<file path="src/rtl/tile_layer_mixer.sv">
// Two-layer tile pixel serializer and priority mixer feeding the palette stage.
// Optional build macro TILE_MIXER_LAYER_MASK_EN adds the LAYER_EN[1:0] per-layer gate.
module tile_layer_mixer #(
  parameter logic [3:0] TRANSPARENT_PEN = 4'hF,
  parameter int         ATTR_BITS       = 8
) (
  input  logic                   CLK_6M,
  input  logic                   rst,
  input  logic                   HA2,
  input  logic                   HB2,
  input  logic [15:0]            GDA,
  input  logic [15:0]            GDB,
  input  logic [ATTR_BITS-1:0]   ATTRA,
  input  logic [ATTR_BITS-1:0]   ATTRB,
  input  logic [2:0]             PRIA,
  input  logic [2:0]             PRIB,
  input  logic                   FLIP,
  input  logic                   nBLANK,
`ifdef TILE_MIXER_LAYER_MASK_EN
  input  logic [1:0]             LAYER_EN,
`endif
  output logic [ATTR_BITS+3:0]   DOT,
  output logic                   OPAQUE,
  output logic                   LAYER
);

  logic [15:0]          sr_a, sr_b;
  logic [ATTR_BITS-1:0] ar_a, ar_b;
  logic [1:0]           sc_a, sc_b;
  logic [3:0]           pen_a, pen_b;
  logic [1:0]           layer_en;

  logic [ATTR_BITS+3:0] dot_nxt;
  logic                 opaque_nxt;
  logic                 layer_nxt;
  logic                 vis_a, vis_b;

  // Shifting drains the word toward the pen tap and refills with transparent pens,
  // so an underrun reads transparent without any extra state.
  function automatic logic [15:0] shift_word(input logic [15:0] sr, input logic flip);
    return flip ? {TRANSPARENT_PEN, sr[15:4]} : {sr[11:0], TRANSPARENT_PEN};
  endfunction

  function automatic logic [1:0] sat_inc(input logic [1:0] sc);
    return (sc == 2'd3) ? sc : sc + 2'd1;
  endfunction

  // NOTE: sequential state uses non-blocking assignments so every register samples
  // pre-edge values; blocking here would let one layer's update race the mix stage.
  always_ff @(posedge CLK_6M) begin
    if (rst) begin
      sr_a <= {4{TRANSPARENT_PEN}};
      sr_b <= {4{TRANSPARENT_PEN}};
      ar_a <= '0;
      ar_b <= '0;
      sc_a <= 2'd3;
      sc_b <= 2'd3;
    end else begin
      if (HA2) begin
        sr_a <= GDA;
        ar_a <= ATTRA;
        sc_a <= 2'd0;
      end else begin
        sr_a <= shift_word(sr_a, FLIP);
        sc_a <= sat_inc(sc_a);
      end
      if (HB2) begin
        sr_b <= GDB;
        ar_b <= ATTRB;
        sc_b <= 2'd0;
      end else begin
        sr_b <= shift_word(sr_b, FLIP);
        sc_b <= sat_inc(sc_b);
      end
    end
  end

  assign pen_a = FLIP ? sr_a[3:0] : sr_a[15:12];
  assign pen_b = FLIP ? sr_b[3:0] : sr_b[15:12];

`ifdef TILE_MIXER_LAYER_MASK_EN
  assign layer_en = LAYER_EN;
`else
  assign layer_en = 2'b11;
`endif

  assign vis_a = (pen_a != TRANSPARENT_PEN) && layer_en[0];
  assign vis_b = (pen_b != TRANSPARENT_PEN) && layer_en[1];

  // NOTE: every output of this block gets a default first, so no path can infer a latch.
  always_comb begin
    dot_nxt    = '0;
    opaque_nxt = 1'b0;
    layer_nxt  = 1'b0;
    if (nBLANK) begin
      // Ties on priority go to layer A.
      if (vis_a && (!vis_b || PRIA >= PRIB)) begin
        dot_nxt    = {ar_a, pen_a};
        opaque_nxt = 1'b1;
      end else if (vis_b) begin
        dot_nxt    = {ar_b, pen_b};
        opaque_nxt = 1'b1;
        layer_nxt  = 1'b1;
      end
    end
  end

  always_ff @(posedge CLK_6M) begin
    if (rst) begin
      DOT    <= '0;
      OPAQUE <= 1'b0;
      LAYER  <= 1'b0;
    end else begin
      DOT    <= dot_nxt;
      OPAQUE <= opaque_nxt;
      LAYER  <= layer_nxt;
    end
  end

endmodule

</file>
<file path="config.mk">
export PLATFORM = asap7
export DESIGN_NAME = tile_layer_mixer
export DESIGN_NICKNAME = d
export VERILOG_FILES = /design/src/rtl/tile_layer_mixer.sv
export SDC_FILE = /design/constraint.sdc
export NUM_CORES = 1
export LEC_CHECK = 0
export BUFFER_PORTS_ARGS = -buffer_cell BUFx2_ASAP7_75t_R
export CORE_ASPECT_RATIO = 0.7
export CORE_MARGIN = 1
export CORE_UTILIZATION = 34
export CORNER = WC
export CTS_CLUSTER_DIAMETER = 10
export DETAILED_ROUTE_END_ITERATION = 7
export HOLD_SLACK_MARGIN = 2.0
export MAX_ROUTING_LAYER = M5
export PLACE_DENSITY = 0.68
export SYNTH_ARGS = -nofsm -noshare
export SYNTH_HDL_FRONTEND = slang
export SYNTH_SLANG_ARGS = --single-unit
</file>
<file path="constraint.sdc">
# times in ps, capacitances in fF
create_clock -name CLK_6M -period 303 [get_ports CLK_6M]
set_input_delay 15.15 -clock CLK_6M [delete_from_list [all_inputs] [get_ports CLK_6M]]
set_output_delay 15.15 -clock CLK_6M [all_outputs]
set_load 1 [all_outputs]
</file>
==> flow_summary_export.csv <==
group,metric,value,unit
global_route,grt_overflow_total,0,
hold_path,min_path_type,"input port to register",
sta,maxSlewViolCount,0,
global_route,top_usage_layer,"M2",
route,drt-initial-drc-count,157,
power,vdd_drop_max,2990,µV
worst_setup_path,cpMaxStageDelayCell,"DFFHQNx1",
synth,synth.distinct_cells,26,
placement,dpl-instance-area,50.5,µm²
clock_network,cts_buffer_depth,2,
placement,place_congestion,0.597,
sta,fmax,3050,MHz
synth,synth_area_leader_cell,"DFFHQNx1",
floorplanning,start_util,35.2,%
floorplanning,ioPinCount,74,
outcome,status,"finished, violations left",
route,vias_per_cell,6.08,
power,powerDensity,8020,mW/mm²
worst_setup_path,critPathCaptureType,"register",
hold_path,holdPathEnd,"sr_b[15]$_SDFF_PP1_",
floorplanning,row_count,34,
global_route,grt_pass1_vias,3393,
global_route,globalRoutem2Util,17.0,%
sta,rsz0062_at_grt,"true",
route,drtPass1Iterations,4,
clock_network,cts_tree,"built",
floorplanning,die_x,15.5,µm
clock_network,root_buffer,"BUFx4",
global_route,grt_use_total,8.73,%
cells_and_area,drive_above_1_share,57.7,%
clock_network,cts-buffers-inserted,9,
worst_setup_path,crit_chain,"OR4x1 -> OAI21x1 -> BUFx3 -> OA211x2 -> AO21x2",
outcome,violations,"negative setup slack",
sta,tightestPinTransition,168,ps
hold_path,min_from,"GDB[15]",
synth,synth_seq_area_share,41.4,%
synth,yosysTopAreaCellShare,41.4,%
synth,synthFlopType,"DFFHQNx1",
synth,synth_nets,414,
sta,finalSetupViolCount,14,
route,drc,0,
job,cap_violations,0,
route,wire_per_inst,1.64,µm
cells_and_area,fin_cells,579,
power,p_leak,705,nW
cells_and_area,final_nets,567,
cells_and_area,final_area,58.2,µm²
synth,yosys_register_bits,62,
route,ant_nets,0,
hold_path,min_path_cells,4,
floorplanning,die_area,178,µm²
global_route,use_m4,2.59,%
global_route,grt_pass1_wl,1.55,mm
clock_network,clk_latency,91,ps
worst_setup_path,r2r_start,"sr_a[3]$_SDFF_PP1_",
route,vias,3519,
worst_setup_path,rrSetupSlack,-24,ps
placement,dp.final_hpwl,691,µm
sta,hold_ws,14.1,ps
synth,yosys-top-cells-area,"DFFHQNx1, OA211x2, NAND2x1",
worst_setup_path,path_max_fanout,6,
synth,netlist_top_cells_count,"DFFHQNx1, OA211x2, INVx1",
worst_setup_path,critPathRequiredTime,374,ps
synth,synth_cells,354,
sta,period_needed,327,ps
global_route,grt_max_degree,33,
worst_setup_path,cp_slowest_stage_delay,85,ps
placement,port_buffers,73,
floorplanning,core_area,124,µm²
synth,synth.most_common_cell,"DFFHQNx1",
clock_network,clock_sinks,62,
cells_and_area,area_growth,33.4,%
worst_setup_path,reg2reg_depth,5,
cells_and_area,antenna_cells,0,
route,wirelength,947,µm
sta,slew_headroom,47.4,%
synth,async_flop_share,0,%
sta,skew,6.54,ps
clock_network,path_clk_slew,31,ps
global_route,grtUsagem3,11.1,%
worst_setup_path,r2r_end,"DOT[9]$_SDFF_PP0_",
sta,hold_viol_final,0,
floorplanning,die-height,11.5,µm
synth,syn_area,43.7,µm²
worst_setup_path,worst_setup_path_start_kind,"register",
clock_network,ctsHtreeMaxLevel,3,
sta,finalWorstSetupSlack,-24.5,ps
synth,syn_area_per_cell,0.123,µm²
worst_setup_path,worstSetupPathType,"register to register",
sta,post-route-period-util,108,%
worst_setup_path,critPathArrivalTime,398,ps
synth,yosys_warnings,1,
placement,place_inst,490,
[cells by family after synthesis]
logic type	Yosys count	synth area share (%)
and+or+nand+nor	134	27.4
AOI/OAI and AO/OA	83	20.7
buffers and inverters	75	10.5
DFF	62	41.4
[layer usage]
metal | vias to the layer above | wire (µm) | part of all wire, %
M3 | 180 | 390 | 41
M2 | 1823 | 444 | 47
M1 | 1472 | - | -
M7 | - | 0 | 0
M4 | 44 | 71 | 7.5
M5 | 0 | 40 | 4.2
M6 | 0 | 0 | 0
[flip-flops by register name, indices dropped and copies added (netlist names)]
signal	flops
LAYER	1
sr_b	16
sr_a	16
OPAQUE	1
DOT	12
ar_a	8
ar_b	8
[cell type report]
cell class,count,area [µm²]
inverter,37,1.68
clock inverter,1,0.0729
timing repair buffer,178,13.1
tap,68,1.98
multi-input combinational,219,21.4
clock buffer,14,1.91
fill,650,65.7
sequential,62,18.1
[worst max-delay path, delay by kind of cell (launching register included)]
kind / cells / cell delay, ps
AO/OA/AOI/OAI: 3 / 108
flip-flops: 1 / 85
AND/OR/NAND/NOR: 1 / 66
buffers and inverters: 1 / 48
[per-stage QoR]
stage               utilization, %  power [mW]  setup slack, ps  TNS [ps]
floorplan                        -       0.277            -35.0      -368
detailed placement            40.8       0.297            -24.3      -295
finish                        47.0       0.467            -24.5      -274
global route                  47.0       0.481            -31.4      -401
CTS                           46.9       0.468            -24.9      -277
global placement              40.8       0.297            -19.6      -223
[cell usage in the layout (no fill, tap or decap), drive strengths merged]
cell type,netlist,layout
OR4,2,2
BUF,38,192
OR2,20,20
OR3,31,31
AND2,24,24
AO22,1,1
OAI21,2,2
OR5,2,2
NOR2,18,18
OA22,1,1
OAI22,1,1
AND3,1,1
OA21,1,2
OA211,40,40
NAND2,35,35
NAND3,1,1
DFFHQN,62,62
INV,37,38
AO21,32,32
AOI22,4,4
AOI21,1,2
[power by group]
group	switching, mW	internal, mW	leakage [nW]
Combinational	0.0415	0.0538	480
Sequential	0.00624	0.204	189
Clock	0.0669	0.0933	35.7
Total	0.115	0.351	705
[worst max path at each step]
stage | from | end | slack [ps] | cells past startpoint
floorplan | sr_b[14]$_SDFF_PP1_ | DOT[10]$_SDFF_PP0_ | -35 | 5
global placement | sr_b[3]$_SDFF_PP1_ | DOT[9]$_SDFF_PP0_ | -20 | 4
detailed placement | sr_b[2]$_SDFF_PP1_ | LAYER$_SDFF_PP0_ | -24 | 5
CTS | sr_a[3]$_SDFF_PP1_ | DOT[6]$_SDFF_PP0_ | -25 | 5
global route | sr_a[3]$_SDFF_PP1_ | DOT[9]$_SDFF_PP0_ | -31 | 5
finish | sr_a[3]$_SDFF_PP1_ | DOT[9]$_SDFF_PP0_ | -24 | 5
[timing repair]
item / CTS / global route
pin swaps: 11 / 5
endpoints found under the hold margin: 51 / 0
endpoints found under the setup margin: 14 / 14
hold buffers: 69 / 0
gates cloned: 2 / 0
gates resized for setup: 5 / 1
setup buffers: 1 / 2
Note: power is estimated with default switching activity, not from simulation.
